<file path="src/rtl/spi_pkg.sv">
// rtl/spi_pkg.sv - shared state encoding and opcode constants for the SPI slave front end
// Purpose: FSM state encoding and the opcode map. These are used by spi_slave_param.
// Contents: state_t enum, OP_* opcode constants, op_needs_tx() opcode decode helper.
package spi_pkg;

   localparam logic [2:0] ST_IDLE_ENC    = 3'd0;
   localparam logic [2:0] ST_RX_ENC      = 3'd1;
   localparam logic [2:0] ST_TX_WAIT_ENC = 3'd2;
   localparam logic [2:0] ST_TX_ENC      = 3'd3;
   localparam logic [2:0] ST_DONE_ENC    = 3'd4;

   typedef enum logic [2:0] {
      ST_IDLE    = ST_IDLE_ENC,
      ST_RX      = ST_RX_ENC,
      ST_TX_WAIT = ST_TX_WAIT_ENC,
      ST_TX      = ST_TX_ENC,
      ST_DONE    = ST_DONE_ENC
   } state_t;

   // Top two opcode bits of a frame
   localparam logic [1:0] OP_WR_ADDR = 2'b00;
   localparam logic [1:0] OP_WR_DATA = 2'b01;
   localparam logic [1:0] OP_RD_ADDR = 2'b10;
   localparam logic [1:0] OP_RD_DATA = 2'b11;

   // Only the read-data opcode needs a word shifted back out on MISO.
   // The three other opcodes are forwarded to the memory side unchanged.
   function automatic logic op_needs_tx(input logic [1:0] op);
      case (op)
         OP_WR_ADDR, OP_WR_DATA, OP_RD_ADDR: return 1'b0;
         OP_RD_DATA:                         return 1'b1;
         default:                            return 1'b0;
      endcase
   endfunction

endpackage

</file>
<file path="src/rtl/spi_bit_counter.sv">
// rtl/spi_bit_counter.sv - up-counter with synchronous clear, enable and terminal-count flag
// Purpose: Counts the bits of a frame, or the cycles spent waiting for tx data.
// Ports:
//   clk, rst_n : clock and synchronous active-low reset
//   clr        : clear the count to 0; takes priority over en
//   en         : increment the count by one
//   cnt        : current count
//   tc         : high while cnt == MAX-1
// Saturation is left to the caller: the caller drops en once the count reaches MAX.
module spi_bit_counter #(
   parameter int WIDTH = 4,
   parameter int MAX   = 8
) (
   input  logic             clk,
   input  logic             rst_n,
   input  logic             clr,
   input  logic             en,
   output logic [WIDTH-1:0] cnt,
   output logic             tc
);

   always_ff @(posedge clk) begin
      if (!rst_n) begin
         cnt <= '0;
      end else if (clr) begin
         cnt <= '0;
      end else if (en) begin
         cnt <= cnt + WIDTH'(1);
      end
   end

   assign tc = (cnt == WIDTH'(MAX - 1));

endmodule

</file>
<file path="src/rtl/spi_slave_param.sv">
// rtl/spi_slave_param.sv - parametrised SPI slave framing one command per SS_n assertion
// Purpose: Shifts in one {opcode, payload} frame per SS_n assertion and presents it as a
//   one-cycle rx_valid pulse. For the read-data opcode it waits for tx_valid, accepts one word
//   and shifts that word out on MISO. It flags aborts and tx-wait timeouts on frame_err.
// Ports:
//   clk, rst_n           : clock (also the SPI bit clock) and synchronous active-low reset
//   SS_n, MOSI, MISO     : SPI select, serial in and serial out; MSB first
//   rx_data / rx_valid   : last complete frame / one-cycle pulse when it is new
//   tx_data / tx_valid   : read-back word from the memory side
//   tx_ready             : one-cycle pulse, tx_data taken this cycle
//   busy                 : high in any state other than IDLE
//   frame_err            : one-cycle pulse after an abort or a tx-wait timeout
module spi_slave_param
   import spi_pkg::*;
#(
   parameter int DATA_W      = 8,
   parameter int CMD_W       = 2,
   parameter int TX_WAIT_MAX = 16
) (
   input  logic                    clk,
   input  logic                    rst_n,
   input  logic                    SS_n,
   input  logic                    MOSI,
   output logic                    MISO,
   output logic [CMD_W+DATA_W-1:0] rx_data,
   output logic                    rx_valid,
   input  logic [DATA_W-1:0]       tx_data,
   input  logic                    tx_valid,
   output logic                    tx_ready,
   output logic                    busy,
   output logic                    frame_err
);

   localparam int FRAME_W = CMD_W + DATA_W;
   // The frame MSB is taken straight into rx_data on the last bit, so it is never stored.
   localparam int SREG_W  = FRAME_W - 1;
   localparam int BIT_W   = $clog2(FRAME_W + 1);
   localparam int WAIT_W  = $clog2(TX_WAIT_MAX + 1);

   state_t              state, state_nxt;
   logic [SREG_W-1:0]   sreg;
   logic [FRAME_W-1:0]  rx_frame;
   logic [BIT_W-1:0]    bit_cnt;
   logic [WAIT_W-1:0]   wait_cnt;
   logic                bit_tc, bit_en;
   logic                wait_tc, wait_en;
   logic                cnt_clr;
   logic                abort, timeout, accept;

   // The frame as it would look once the current MOSI bit is taken in.
   assign rx_frame = {sreg, MOSI};

   // Both counters restart whenever the FSM changes state.
   assign cnt_clr = (state_nxt != state);

   spi_bit_counter #(
      .WIDTH (BIT_W),
      .MAX   (FRAME_W)
   ) u_bit_cnt (
      .clk   (clk),
      .rst_n (rst_n),
      .clr   (cnt_clr),
      .en    (bit_en),
      .cnt   (bit_cnt),
      .tc    (bit_tc)
   );

   spi_bit_counter #(
      .WIDTH (WAIT_W),
      .MAX   (TX_WAIT_MAX)
   ) u_wait_cnt (
      .clk   (clk),
      .rst_n (rst_n),
      .clr   (cnt_clr),
      .en    (wait_en),
      .cnt   (wait_cnt),
      .tc    (wait_tc)
   );

   always_ff @(posedge clk) begin
      if (!rst_n) begin
         state <= ST_IDLE;
      end else begin
         state <= state_nxt;
      end
   end

   always_comb begin
      state_nxt = state;
      abort     = 1'b0;
      timeout   = 1'b0;
      accept    = 1'b0;
      bit_en    = 1'b0;
      wait_en   = 1'b0;
      case (state)
         ST_IDLE: begin
            if (!SS_n) begin
               state_nxt = ST_RX;
            end
         end
         ST_RX: begin
            // An abort on the last bit also lands here, so no rx_valid is raised for it.
            if (SS_n) begin
               abort     = 1'b1;
               state_nxt = ST_IDLE;
            end else begin
               bit_en = (bit_cnt != BIT_W'(FRAME_W));
               if (bit_tc) begin
                  state_nxt = op_needs_tx(rx_frame[FRAME_W-1 -: 2]) ? ST_TX_WAIT : ST_DONE;
               end
            end
         end
         ST_TX_WAIT: begin
            if (SS_n) begin
               abort     = 1'b1;
               state_nxt = ST_IDLE;
            end else begin
               wait_en = (wait_cnt != WAIT_W'(TX_WAIT_MAX));
               // If the word arrives on the expiry cycle, it is accepted and no timeout occurs.
               if (tx_valid) begin
                  accept    = 1'b1;
                  state_nxt = ST_TX;
               end else if (wait_tc) begin
                  timeout   = 1'b1;
                  state_nxt = ST_DONE;
               end
            end
         end
         ST_TX: begin
            if (SS_n) begin
               abort     = 1'b1;
               state_nxt = ST_IDLE;
            end else begin
               bit_en = (bit_cnt != BIT_W'(FRAME_W));
               if (bit_cnt == BIT_W'(DATA_W - 1)) begin
                  state_nxt = ST_DONE;
               end
            end
         end
         ST_DONE: begin
            if (SS_n) begin
               state_nxt = ST_IDLE;
            end
         end
         default: begin
            state_nxt = ST_IDLE;
         end
      endcase
   end

   always_ff @(posedge clk) begin
      if (!rst_n) begin
         sreg      <= '0;
         rx_data   <= '0;
         rx_valid  <= 1'b0;
         frame_err <= 1'b0;
      end else begin
         rx_valid  <= 1'b0;
         frame_err <= abort | timeout;
         if (state == ST_RX && !SS_n) begin
            sreg <= rx_frame[SREG_W-1:0];
            if (bit_tc) begin
               rx_data  <= rx_frame;
               rx_valid <= 1'b1;
            end
         end else if (accept) begin
            sreg[DATA_W-1:0] <= tx_data;
         end else if (state == ST_TX && !SS_n) begin
            sreg <= {sreg[SREG_W-2:0], 1'b0};
         end
      end
   end

   // MISO is driven straight from the stored bit, so the first bit appears one cycle after the accept.
   assign MISO     = (state == ST_TX) & sreg[DATA_W-1];
   assign tx_ready = accept;
   assign busy     = (state != ST_IDLE);

endmodule
</file>
<file path="config.mk">
export PLATFORM = asap7
export DESIGN_NAME = spi_slave_param
export DESIGN_NICKNAME = d
export VERILOG_FILES = /design/src/rtl/spi_pkg.sv /design/src/rtl/spi_bit_counter.sv /design/src/rtl/spi_slave_param.sv
export SDC_FILE = /design/constraint.sdc
export NUM_CORES = 1
export LEC_CHECK = 0
export BUFFER_PORTS_ARGS = -buffer_cell BUFx2_ASAP7_75t_R
export CORE_UTILIZATION = 50
export CORNER = WC
export CTS_CLUSTER_SIZE = 30
export DETAILED_ROUTE_END_ITERATION = 8
export GPL_TIMING_DRIVEN = 0
export MAX_ROUTING_LAYER = M5
export PLACE_DENSITY = 0.82
export REMOVE_ABC_BUFFERS = 1
export SYNTH_ARGS = -nofsm -noshare
export SYNTH_HDL_FRONTEND = slang
export SYNTH_SLANG_ARGS = --single-unit
export TNS_END_PERCENT = 10
</file>
<file path="constraint.sdc">
# times in ps, capacitances in fF
create_clock -name clk -period 490 [get_ports clk]
set_clock_uncertainty 15 [all_clocks]
set_input_delay 0 -clock clk [delete_from_list [all_inputs] [get_ports clk]]
set_output_delay 0 -clock clk [all_outputs]
set_load 10 [all_outputs]
</file>
# Yosys cells after proc, flatten, opt, wreduce, memory -nomap -nowiden
# Cells that the tools add are included.
# W data, S select, Z words.
[classes] add_sub_neg=2 n_mul=0 div=0 n_lt_le_gt_ge=0 eq_ne=14 shift=0 n_mux=33 bitwise=3 reduce_logical=15
[ops] cell="$mux W3" n=10
[ops] cell="$mux W1" n=18
[ops] cell="$mux W9" n=2
[ops] cell="$pmux W3 S5" n=1
[ops] cell="$mux W8" n=1
[ops] cell="$eq A3 B2 Y1 const B" n=2
[ops] cell="$reduce_and A2 Y1" n=3
[ops] cell="$reduce_bool A3 Y1" n=2
[ops] cell="$reduce_or A3 Y1" n=2
[ops] cell="$add A5 B1 Y5 const B" n=1
[ops] cell="$eq A5 B4 Y1 const B" n=1
[ops] cell="$ne A5 B5 Y1 const B" n=1
[ops] cell="$add A4 B1 Y4 const B" n=1
[ops] cell="$eq A2 B2 Y1 const B" n=2
[ops] cell="$eq A4 B3 Y1 const B" n=1
[ops] cell="$eq A4 B4 Y1 const B" n=1
[ops] cell="$ne A4 B4 Y1 const B" n=1
[ops] cell="$reduce_or A2 Y1" n=2
[ops] cell="$eq A3 B1 Y1 const B" n=1
[ops] cell="$eq A3 B3 Y1 const B" n=1
[ops] cell="$logic_not A3 Y1" n=1
[ops] cell="$ne A3 B3 Y1" n=1
[ops] cell="$eq A2 B1 Y1 const B" n=1
[ops] cell="$logic_and A1 B1 Y1" n=2
[ops] cell="other kinds (8)" n=8
[totals] reg_bits=33 latchBits=0 mem_bits_rw=0 romBits=0 inputBits=13 out_inout_bits=15 wordCells=75 n_memories=0

# Depth between registers and ports, before layout
# Gate-level depths: netlist (run 1).
[depth] ltp_word=12 mapped_depth=8 mapped_depth_nobuf=6

# Modules after synthesis
# A second synthesis (run 1) with hierarchy kept.
[unflattened] cells_unflattened=226 hier_area_um2=26.667
[by_module_without_submodules] module="spi_slave_param" instances=1 cells_per_inst=172 area_each_um2=19.741 seq_area_each_um2=6.998
[by_module_without_submodules] module="spi_bit_counter (u_wait_cnt)" instances=1 cells_per_inst=30 area_each_um2=3.732 seq_area_each_um2=1.458
[by_module_without_submodules] module="spi_bit_counter (u_bit_cnt)" instances=1 cells_per_inst=24 area_each_um2=3.193 seq_area_each_um2=1.166

# Worst setup path after synthesis (run 1)
# OpenSTA, ideal clock, no wires.
[synth_timing] path_kind="reg-to-reg" start="register u_bit_cnt.cnt[1]" end="register rx_data[8]" setup_time_ps=26.8 arrival_ps=384.7 required_time_ps=448.2 slack_ps=63.4 path_stages_with_launch=9 path_buffers=3 synth_period_minus_slack_ps=426.6 cell_sequence="DFFHQNx1 -> INVx2 -> OR5x1 -> BUFx3 -> OR2x6 -> BUFx12f -> NAND2x1 -> OA211x2 -> BUFx6f"
[synth_between] elab_chain_len=2
[synth_rtl] item="start: declaration" line_no="spi_bit_counter.sv:18" source="output logic [WIDTH-1:0] cnt,"
[synth_rtl] item="start signal: assignment" line_no="spi_bit_counter.sv:28" source="cnt <= cnt + WIDTH'(1);"
[synth_rtl] item="$eq A4 B4 Y1" line_no="spi_bit_counter.sv:32" source="assign tc = (cnt == WIDTH'(MAX - 1));"
[synth_rtl] item="$reduce_and A2 Y1 (no line)"
[synth_rtl] item="end signal: assignment" line_no="spi_slave_param.sv:163" source="rx_data <= rx_frame;"
[synth_rtl] item="end: declaration" line_no="spi_slave_param.sv:25" source="output logic [CMD_W+DATA_W-1:0] rx_data,"
# No other way between the ends.
# A chain may end at the register's enable or synchronous reset.

# Worst setup path after layout (run 1)
[layout_timing] start="register state[1]" end="output port tx_ready"
[layout_between] elab_chain_len=2
[layout_rtl] item="start: declaration" line_no="spi_slave_param.sv:40" source="state_t state, state_nxt;"
[layout_rtl] item="start signal: assignment" line_no="spi_slave_param.sv:84" source="state <= state_nxt;"
[layout_rtl] item="$eq A3 B2 Y1" line_no="spi_slave_param.sv:95" source="case (state)"
[layout_rtl] item="$mux W1" line_no="spi_slave_param.sv:95"
[layout_rtl] item="end: declaration" line_no="spi_slave_param.sv:29" source="output logic tx_ready,"
# No other way between the ends.

==> reports/results.txt, run 1 <==
The number of setup violations in the final report was 0. The synthesized netlist devotes 0% of its cell area to adder and majority cells. At the pin with the least slew margin, the transition time is 115 ps. The tools report the largest net degree at the start of global routing as 24. The path class of the lowest-slack min-delay path was input port to flop.

The count of nets left with antenna violations once routing finished came out at 0. Cells fill 60.7% of the core in the end. After synthesis, the most frequently instantiated cells are INVx1, DFFHQNx1, NAND2x1, OA211x2, AND3x1. The DRC violations left is 0. The largest family of logic cells by synthesized area was simple AND/OR/NAND/NOR gates. The clock tree synthesis step divided the H-tree into 2 levels. The root buffer cell chosen for the clock tree is BUFx2. The count of yosys warnings during synthesis is 1, and the non-filler instance count after layout is 316. The overall die width was 9.22 µm; the number of global-route vias before repair was 1829. The layout overhead on the synthesized area works out to 17.3%.

After floorplanning, the core was divided into 26 placement rows. The logs give 266 for the total instance count after detailed placement and 28 for the I/O pin count. The clock latency on the worst-skew pair was 75 ps; the post-synthesis async set-or-reset flop share was 0%. The initial cell density of the core was 51.8%; the area fraction in compound gates after synthesis was 17.3%. In this run the power density over the cells is 3720 mW/mm².

The longest clock path from root to sink contains 2 buffers. For the wire length on M3, the log shows 209 µm. VDD sags by at most 1.23 mV. For this run, the top clock speed supported by timing is 2100 MHz.

After detailed routing, the number of vias per cell comes to 6.02. The sequential element share of the synthesized area was 36.9%. Highest-delay cell along the critical path: DFFHQNx2.

The number of different library cells used by synthesis comes to 28. Of all nets on the critical path, the largest fanout is 11. Counting every instance in the synthesized netlist gives 210.

In this run the critical register-to-register path is launched from state[1]. The total negative slack for setup checks is 0 ps, and the average instance area after synthesis is 0.124 µm². TritonCTS built the clock tree. Number of antenna diodes: 0.

The logs give 0 for the total count of hold-check failures in the final report and 183 µm for the M2 layer wirelength in the final routing. The top cell type by area accounts for 36.9% of the synthesized area. The worst hold path startpoint is MOSI. After clock tree synthesis, the clock-pin slew on the worst setup and hold paths is 49 ps.

The routed design uses 31 µm of M4 wire. The tools report the endpoint type of the worst setup path as an output pin. At the worst endpoint, the required time is 475 ps. The endpoint identified for the worst register-to-register timing path is u_wait_cnt.cnt[3].

The worst register-to-register path has a depth of 5. Flop and latch count out of synthesis: 33. For hold timing, the worst endpoint is rx_data[0]. The worst hold path was traced through 4 stages. The first global-routing pass estimated 760 µm of wire. The share of the clock period used by the worst path after layout works out to 97.1%.

The smallest clock period supported by the final layout is computed as 476 ps. The most used flip-flop cell after synthesis is DFFHQNx1. The tools report the count of pins over their slew limit as 0. The worst setup path is of the flop to output pin kind.

After Yosys synthesis, and, or, nand and nor cells account for 26.9% of the synthesized area. The remaining max-slew budget at the tightest pin is 64.1%, and the TritonCTS sink count is 33. The XOR/XNOR share of the synthesized area works out to 1.84%. The slack of the worst reg-to-reg path was 23 ps; the number of detailed-route iterations in the first pass was 3.

Among all cell types in the netlist, the one instantiated most often is INVx1. Summed over all nets, the half-perimeter wirelength after detailed placement is 277 µm. The worst setup path is launched from a flop. The die covers 85.1 µm². In this run, CTS created clock tree buffers numbering 5. Dividing the detail-routed wire length by the instance count gives 1.38 µm.

The design draws 0.000114 W. DFFHQNx1 takes more of the synthesized area than any other cell. The congestion estimate from routability-driven global placement came to 0.545. The run finished with clean final reports.

The highest layer touched by signal routing is M5. The global route total overflow is 0. On the worst path, the slowest cell contributes a delay of 126 ps. By area the synthesized netlist is led by DFFHQNx1, OA211x2, NAND2x1.

The tools report the overall via count from detail_route as 1902. The logs give 276 for the number of nets in the layout and 461 ps for the data arrival at the endpoint of the critical path. The vertical extent of the die is 9.22 µm. For this block, the initial DRC count from the detailed router was 27. The layout cell share with drive strength beyond 1 was 46.6%.

The worst hold margin came out at 6.98 ps. The number of buffer cells added on primary ports is 27, and the area of the core region is 50.4 µm². The routed design has 436 µm of wire. The number of maximum-capacitance violations is 0, and the static leakage is 421 nW. The total global routing track utilization is 8.66%, and the total standard cell area after synthesis is 26.1 µm².

Traced cell by cell, the critical path runs through INVx1 -> AND4x2 -> NAND2x1 -> INVx2 -> BUFx2.
==> what timing repair did <==
item                                    CTS  global route
setup buffers                             0             3
resized for setup                         4             1
endpoints found under the setup margin   10             5
endpoints found under the hold margin    14             0
gates cloned                              0             0
hold buffers                             39             0
==> power by group <==
group          total (W)  switching (W)  internal, W
clock network  0.0000342      0.0000209    0.0000133
logic          0.0000142     0.00000643   0.00000746
registers      0.0000654     0.00000138    0.0000639
total           0.000114      0.0000287    0.0000847
==> cell families after synthesis <==
| logic type | count (synthesis) |
|---|---|
| flops | 33 |
| simple gates | 75 |
| xor+xnor | 3 |
| compound gates | 39 |
| buf+inv | 60 |
==> final cells by class <==
type / instances / area [µm²]
repair buffers: 69 / 5.03
multi-input cells: 117 / 12.1
inverters: 37 / 1.66
clock inverters: 1 / 0.0729
fillers: 260 / 19.8
well taps: 52 / 1.52
clock buffers: 7 / 0.554
flip-flops and latches: 33 / 9.65
==> stage by stage <==
step                cell area (µm²)  setup slack [ps]
floorplan                      23.3             -12.3
global placement               26.8             -56.2
detailed placement             26.8             -59.2
CTS                            30.3              4.64
global route                   30.6             -2.72
finish                         30.6              14.3
==> per-layer routing <==
| metal | GRT usage [%] | vias up |
|---|---|---|
| M1 | - | 797 |
| M5 | 1.99 | 0 |
| M4 | 1.90 | 15 |
| M6 | - | 0 |
| M2 | 15.0 | 997 |
| M7 | - | - |
| M3 | 13.4 | 93 |
==> cells in the final DEF, fill, tap and decap left out, types with 2 or more instances in the layout <==
cell,count
DFFHQNx2,2
AND3x1,16
AO21x1,3
NOR2x1,6
OAI21x1,3
AND4x1,2
OA21x2,9
AND4x2,2
AND2x2,5
BUFx2,75
INVx1,34
OA211x2,19
DFFHQNx1,31
OR5x1,4
OR4x1,5
OR3x1,6
AO221x1,2
XNOR2x2,3
INVx2,3
NAND2x1,25
==> state kept, by name, indices dropped and copies added (netlist names) <==
name / flops
frame_err: 1
rx_data: 10
rx_valid: 1
sreg: 9
state: 3
u_bit_cnt.cnt: 4
u_wait_cnt.cnt: 5
==> worst max-delay path by stage <==
stage                     startpoint           endpoint  slack [ps]  depth (start not counted)
after CTS                   state[0]  u_wait_cnt.cnt[3]           5                          5
after floorplan             state[0]  u_wait_cnt.cnt[2]         -12                          5
after global routing        state[1]           tx_ready          -3                          5
after detailed placement    state[0]  u_wait_cnt.cnt[3]         -59                          5
after global placement      state[0]  u_wait_cnt.cnt[2]         -56                          5
final                       state[1]           tx_ready          14                          5
==> worst max-delay path: cells and delay by family, from the launching register on <==
kind,cells,cell delay (ps)
buffers and inverters,3,115
DFF,1,126
and+or+nand+nor,2,141
Power figures use the tool's default switching activity.
==> run 2: changes to the inputs <==
- REMOVE_ABC_BUFFERS: 1 -> not set
==> run 2 against run 1 <==
Against the previous run:
- cell area increased by 6.8%
- via count is 0.47% higher
- clock-buffer cell count rose by 1
- power rose by 9.3%
- critical path depth is 4 higher
- hold slack got worse by 1.9 ps
- die area did not move
- critical path type is now flop to flop
- largest cell class unchanged
==> reports/results.txt, run 2 (synthesis results as in run 1) <==
The flow ran to the end, and the final reports show no timing, DRC or antenna violations. The wire length per cell works out to 1.37 µm (-0.79%). The clock latency on the worst-skew pair came out at 77 ps (about the same). In this run the critical register-to-register path is launched from state[0]. The switching part of the total works out to 23.2% (-2.0 points). For the largest net degree at the start of global routing, the log shows 11 (-54%). Global routing usage on M3: 13.0% (-0.33 points). Via density per instance: 5.83 (-3.2%). The run gives 29 ps (+6 ps) as the slack of the worst reg-to-reg path.

The tightest min-delay check is of the input port to flop type. The M4 usage is 1.85% (-0.048 points), and the overall die width is 9.22 µm (unchanged). The I/O pin count was 28 (unchanged); the switching power was 0.0000289 W (+0.56%). M2 is the most crowded layer. The run gives 0.0000950 W (+12%) as the design internal power.

Sum of net half-perimeters after detailed placement: 321 µm (+16%). The worst hold path terminates at rx_data[0]. The run gives 1911 (+0.47%) as the overall via count from detail_route. The run gives 328 (+3.8%) as the non-filler instance count after layout. The tools report the total global routing track utilization as 8.97% (+0.30 points).

The kind of launch point of the worst setup path is a flop. The depth of the most critical reg-to-reg path works out to 9 (+4). The proportion of power drawn by flip-flops and latches came out at 52.1% (-5.4 points). For the static leakage, the log shows 505 nW (+20%). The worst hold path depth works out to 4 (unchanged).

The number of antenna-violating nets in the routed design was 0 (unchanged). The layout cell share with drive strength beyond 1 works out to 47.5% (+0.87 points). The routability congestion estimate from global placement is 0.520 (-4.6%), and the fmax is 2170 MHz (+3.2%). The run gives 35.4% (+5.4 points) as the part of the power in the clock network. Setup repair after global routing left no endpoint under its margin. The tools report the total negative slack for setup checks as 0 ps (unchanged). The tools report the total count of hold-check failures in the final report as 0 (unchanged). For the sum of routed wire length over all layers, the log shows 449 µm (+3.0%). The global route total overflow is 0 (unchanged), and the area of the core region is 50.4 µm² (unchanged).

The share of power burned in combinational logic was 12.5% (about the same); the DRC violations left was 0 (unchanged). Register ranked first by flip-flop count: rx_data. The logs give 0 (unchanged) for the number of setup violations in the final report and 772 µm (+1.6%) for the wire length of the first global-routing pass. The number of buffers inserted during clock tree synthesis was 5 (unchanged); the number of buffer cells added on primary ports was 27 (unchanged). The number of global-route vias before repair is 1834 (+0.27%). The logs give 0 (unchanged) for the count of pins over their slew limit and 28 µm (-9.7%) for the amount of wire on M4 after detailed routing.

The M2 layer wirelength in the final routing came out at 200 µm (+9.3%). Leaving out fill and tap cells, the most frequent cell in the layout is BUFx2. The logs give 26 (unchanged) for the floorplan row count and 16.5% (+1.4 points) for the M2 track demand over resource. The power per standard cell area is 3810 mW/mm² (+2.3%). For the TritonCTS sink count, the log shows 33 (unchanged).

Endpoint type of the worst setup path: a flop. The data required time of the worst path was 533 ps (+58 ps); the vertical extent of the die was 9.22 µm (unchanged). The total placed instance area was 29.6 µm² (+11%); the share of the clock period used by the worst path after layout was 94.0% (-3.1 points).

The buffers inserted during post-CTS setup optimization came out at 0 (unchanged). The number of fill cells was 266 (+2.3%). Leaving out fill and tap cells, the most frequent cells in the layout are BUFx2, INVx1, DFFHQNx1, NAND2x1, OA211x2. For the number of maximum-capacitance violations, the log shows 0 (unchanged).

The largest registers in the layout are rx_data x10, sreg x9, u_wait_cnt.cnt x5. The worst-path maximum fanout works out to 10 (-1). The remaining max-slew budget at the tightest pin was 69.3% (+5.2 points).

The worst hold margin was 5.08 ps (-1.90 ps). For the area enclosed by the die boundary, the log shows 85.1 µm² (unchanged). TritonCTS built the clock tree. The tools report the endpoint of the lowest-slack register-to-register path as sreg[0]. The run gives 504 ps (+43 ps) as the data arrival at the endpoint of the critical path. The number of H-tree branching levels came out at 2 (unchanged).

The worst hold path begins at MOSI. The worst supply voltage drop on vdd is 0.942 mV (-23%). The number of nets in the layout was 288 (+4.3%). The tools report the CTS root buffer as BUFx2. Counting every net in the synthesized netlist gives 223. The initial cell density of the core is 51.8% (unchanged). The critical path is of the flop to flop type. The final design instance area without fill was 32.7 µm² (+6.8%); the total instance count after detailed placement was 289 (+8.6%).

The flip-flop count of the largest register after layout is 10 (unchanged). The tools report the worst-case clock buffer depth as 2 (unchanged). The run gives 207 µm (-0.96%) as the wire length on M3. The clock-pin slew on the worst setup and hold paths came out at 49 ps (about the same). The area growth from synthesis to layout is 25.3%. The run gives 38 (+41%) as the number of DRC markers after the initial detailed-route iteration. The number of antenna diodes came out at 0 (unchanged). Number of detailed-route iterations in the first pass: 3 (unchanged). The final period demand of the worst path is 461 ps (-14.9 ps), and the slew at the pin with the worst max-slew slack is 98.2 ps (-16.6 ps).
[run 2: cell types whose count changed in the layout (fill, tap and decap cells not counted), sizes merged]
cell / change
INV: -1
BUF: +13
[run 2: worst max-delay path by stage]
stage | from | to | slack (ps) | depth (start not counted)
floorplan | u_bit_cnt.cnt[1] | rx_data[8] | 63 | 8
global placement | state[2] | rx_data[3] | 41 | 7
detailed placement | state[2] | rx_data[7] | 41 | 7
CTS | state[0] | sreg[0] | 30 | 9
global route | state[0] | tx_ready | 18 | 6
finish | state[0] | sreg[0] | 29 | 9
[run 2: area by class of cell]
class / count / area, µm² / share of cell area (%)
multi-input cells: 117 / 12.0 / 36.7
flip-flops and latches: 33 / 9.62 / 29.4
repair buffers: 58 / 4.23 / 12.9
plain buffers: 23 / 2.81 / 8.61
inverters: 37 / 1.66 / 5.08
well taps: 52 / 1.52 / 4.64
clock buffers: 8 / 0.846 / 2.59
[run 2: power by group through the flow]
stage	logic (W)	clock network, W	registers [W]
2_1_floorplan	0.00000932	0	0.0000675
3_3_place_gp	0.0000121	0	0.0000675
3_5_place_dp	0.0000121	0	0.0000676
4_1_cts	0.0000154	0.0000441	0.0000648
5_1_grt	0.0000162	0.0000465	0.0000649
6_report	0.0000155	0.0000440	0.0000648
[run 2: worst max-delay path, cell delays in order (launching register included)]
cell and delay (ps):
DFFHQNx1 88, BUFx3 47, INVx1 17, AND3x1 50, BUFx3 53, BUFx3 51
AO32x1 40, BUFx2 27, OA21x2 28, BUFx2 25
[run 2: through the flow]
| stage | setup WS, ps | util (%) | power (W) |
|---|---|---|---|
| finish | 29.3 | 64.8 | 0.000124 |
| global route | 17.7 | 64.8 | 0.000128 |
| CTS | 30.3 | 64.8 | 0.000124 |
| detailed placement | 41.3 | 58.7 | 0.0000797 |
| global placement | 41.0 | 58.7 | 0.0000796 |
| floorplan | 63.4 | - | 0.0000768 |
[run 2: what timing repair did]
| action | in CTS | in global routing |
|---|---|---|
| hold buffers | 31 | 0 |
| resized for setup | 0 | 0 |
| hold endpoints to repair | 25 | 0 |
[run 2: routing by layer]
metal / share of wire [%] / up-vias
M7: 0 / -
M6: 0 / 0
M5: 2.9 / 0
M4: 6.2 / 16
M3: 46 / 76
M2: 45 / 998
M1: - / 821
==> run 3: changes to the inputs <==
- SYNTH_HIERARCHICAL: not set -> 1
- SYNTH_MINIMUM_KEEP_SIZE: not set -> 0
==> run 3 against run 2 <==
Against the previous run:
- the run now ends with negative setup slack unresolved
- flip-flop and latch count stayed put
- cell count is 7.0% higher
- combinational power hardly changed
- die area is 1.7% higher
- largest cell class unchanged
==> reports/results.txt, run 3 <==
The worst-case clock buffer depth was 2 (unchanged). Count of yosys warnings during synthesis: 34 (+33). The final reports fail on negative setup slack. Counting flops per register, the top entry is rx_data. The final period demand of the worst path came out at 530 ps (+69.8 ps). The slew at the pin with the worst max-slew slack is 84.3 ps (-14.0 ps), and the overall via count from detail_route is 2136 (+12%). The largest registers in the layout are rx_data x10, sreg x9, u_wait_cnt/cnt x5. The highest-delay cell along the critical path is DFFHQNx1.

The signal on the critical path passes through BUFx6f -> INVx2 -> AND3x1 -> BUFx6f -> AOI22x1 -> AND3x1 -> OR5x1 -> INVx1 -> AND2x2 -> AND3x2. The number of global-route vias before repair was 2007 (+9.4%). Setup repair after global routing could not meet its margin everywhere. The logs give 520 µm (+16%) for the sum of routed wire length over all layers and 5 (unchanged) for the number of buffers inserted during clock tree synthesis. The proportion of netlist area held by the largest area contributor works out to 36.1% (-0.79 points).

The tools report the number of antenna diodes as 0 (unchanged). The I/O pin count is 28 (unchanged). The run gives 1.70 mV (+81%) as the worst supply voltage drop on vdd. For the data required time of the worst path, the log shows 531 ps (-2 ps).

Number of buffer cells added on primary ports: 27 (unchanged). The post-synthesis async set-or-reset flop share is 0% (unchanged), and the worst hold margin is 13.6 ps (+8.56 ps). The count of pins over their slew limit is 0 (unchanged).

The wire length per cell is 1.48 µm (+8.2%). Ranked by total cell area, the synthesized netlist is headed by DFFHQNx1, OA211x2, INVx1. The number of DRC markers after the initial detailed-route iteration was 33 (-13%). The number of H-tree branching levels came out at 2 (unchanged). The run finished, with violations left. The total count of hold-check failures in the final report was 0 (unchanged). The total placed instance area is 30.2 µm² (+1.9%).

The CTS root buffer is BUFx2. The number of distinct standard cells referenced by the synthesized netlist is 33 (+18%), and the clock latency on the worst-skew pair is 79 ps (+3 ps). Global route total overflow: 0 (unchanged). The logs give 1890 MHz (-13%) for the fmax and 34.1 µm² (+4.3%) for the final design instance area without fill. The largest net degree at the start of global routing was 12 (+1); the delay of the slowest cell on the worst path was 90 ps (about the same). Share of the clock period used by the worst path after layout: 108% (+14 points). The total negative slack for setup checks was -287 ps (-287 ps).

The number of antenna-violating nets in the routed design was 0 (unchanged); the remaining max-slew budget at the tightest pin was 73.7% (+4.4 points). The static leakage was 505 nW (-0.11%); the overall die width was 9.30 µm (+0.85%). The number of maximum-capacitance violations came out at 0 (unchanged). By count the netlist is led by INVx1, DFFHQNx1, OA211x2, NAND2x1, BUFx2. TritonCTS built the clock tree.

The number of instances in the synthesized netlist was 226 (+7.6%); the area of the core region was 50.8 µm² (+0.75%). Vertical extent of the die: 9.30 µm (+0.85%). The logs give 0.000140 W (+12%) for the overall power consumption and 36.1% (-0.79 points) for the sequential element share of the synthesized area. The flop and latch count out of synthesis is 33 (unchanged). The total global routing track utilization was 9.84% (+0.88 points); the worst setup slack after layout was -40.5 ps (-69.8 ps). Data arrival at the endpoint of the critical path: 571 ps (+68 ps). The worst setup path is captured at a flop. For the number of nets in the synthesized netlist, the log shows 239 (+7.2%).

For the number of detailed-route iterations in the first pass, the log shows 3 (unchanged). The total standard cell area after synthesis came out at 26.7 µm² (+2.2%). Most frequent cell after synthesis: INVx1. The average instance area after synthesis works out to 0.118 µm² (-5.1%). The DRC violations left is 0 (unchanged). The initial cell density of the core is 52.5% (+0.73 points). The TritonCTS sink count came out at 33 (unchanged). Leaving out fill and tap cells, the most frequent cells in the layout are BUFx2, INVx1, DFFHQNx1, OA211x2, NAND2x1.

The power per standard cell area works out to 4100 mW/mm² (+7.8%). The tightest min-delay check is of the input port to flop type. The commonest register cell after synthesis was DFFHQNx1. The flip-flop count of the largest register after layout came out at 10 (unchanged). The clock-pin slew on the worst setup and hold paths works out to 56 ps (+6 ps). The synthesized design spends more area on one cell type than any other, namely DFFHQNx1.

Number of nets in the layout: 311 (+8.0%). The tools report the sum of net half-perimeters after detailed placement as 331 µm (+3.2%). The critical path in this run is classified as flop to flop. Most common cell after layout, fill and taps aside: BUFx2. The via density per instance came out at 6.09 (+4.4%). The number of fill cells was 267 (+0.38%); the layout overhead on the synthesized area was 27.9%. The worst-path maximum fanout was 10 (unchanged); the routability congestion estimate from global placement was 0.536 (+3.2%). The layout cell share with drive strength beyond 1 works out to 54.8% (+7.4 points). The area enclosed by the die boundary came out at 86.5 µm² (+1.7%). The wire length of the first global-routing pass is 860 µm (+11%), and the number of setup violations in the final report is 9 (+9).

The floorplan row count is 26 (unchanged). The tools report the kind of launch point of the worst setup path as a flop.
==> run 3: changes by cell type after synthesis, sizes merged, moves of 2 or more <==
cell   change
AND2       +9
AND3       -7
AND4       -2
AO31       +2
INV       +13
NAND2      -4
OA21       +4
OA211      +3
OR4        +3
OR5        -2
XNOR2      -2
==> run 3: final timing paths <==
kind	end	slack, ps	cells after the start	from
worst max-delay path	u_wait_cnt/cnt[4]	-40	10	state[0]
worst min-delay path	sreg[1]	14	5	tx_data[1]
worst max register to register	u_wait_cnt/cnt[4]	-40	10	state[0]
worst min register to register	rx_valid	114	2	state[1]
==> run 3: area by class of cell <==
type,instances,area (µm²),area share (%)
repair buffers,66,4.83,14.2
flip-flops and latches,33,9.62,28.2
well taps,52,1.52,4.45
plain buffers,21,1.85,5.43
multi-input cells,121,12.7,37.4
inverters,50,2.33,6.84
clock buffers,8,1.21,3.55
==> run 3: critical path, delay by kind of cell, from the launching register on <==
kind,cells,cell delay (ps)
and+or+nand+nor,5,247
DFF,1,90
buffers and inverters,4,125
AOI/OAI and AO/OA,1,27
==> run 3: power by group <==
group	internal, W	switching [W]
logic	0.00000794	0.00000700
clock network	0.0000375	0.0000225
registers	0.0000638	0.000000714
==> run 3: what timing repair did <==
action / 4_1_cts / 5_1_grt
endpoints found under the hold margin: 21 / 1
setup buffers: 13 / 0
setup endpoints to repair: 9 / 9
pin swaps: 11 / 4
hold buffers: 25 / 1
resized for setup: 0 / 1
==> run 3: stage by stage <==
step / instances / worst slack, ps / util [%]
after floorplan: 226 / -61.5 / -
after global placement: 305 / -93.9 / 59.4
after detailed placement: 305 / -93.0 / 59.4
after CTS: 350 / -41.8 / 66.9
after global routing: 351 / -51.0 / 67.1
final: 351 / -40.5 / 67.1
==> run 3: routing by layer <==
layer  GRT usage (%)  wire length [µm]  vias to the layer above
M1                 -                 -                      878
M6                 -                 0                        0
M3              15.3               261                      132
M7                 -                 0                        -
M5              2.55                16                        0
M4              2.44                47                       19
M2              16.4               195                     1107
==> run 3: kinds of logic after synthesis <==
group | share of synthesized area (%)
AOI/OAI and AO/OA | 22.3
xor gates and xnor gates | 0.656
buffers and inverters | 16.1
DFF | 36.1
and+or+nand+nor | 24.8
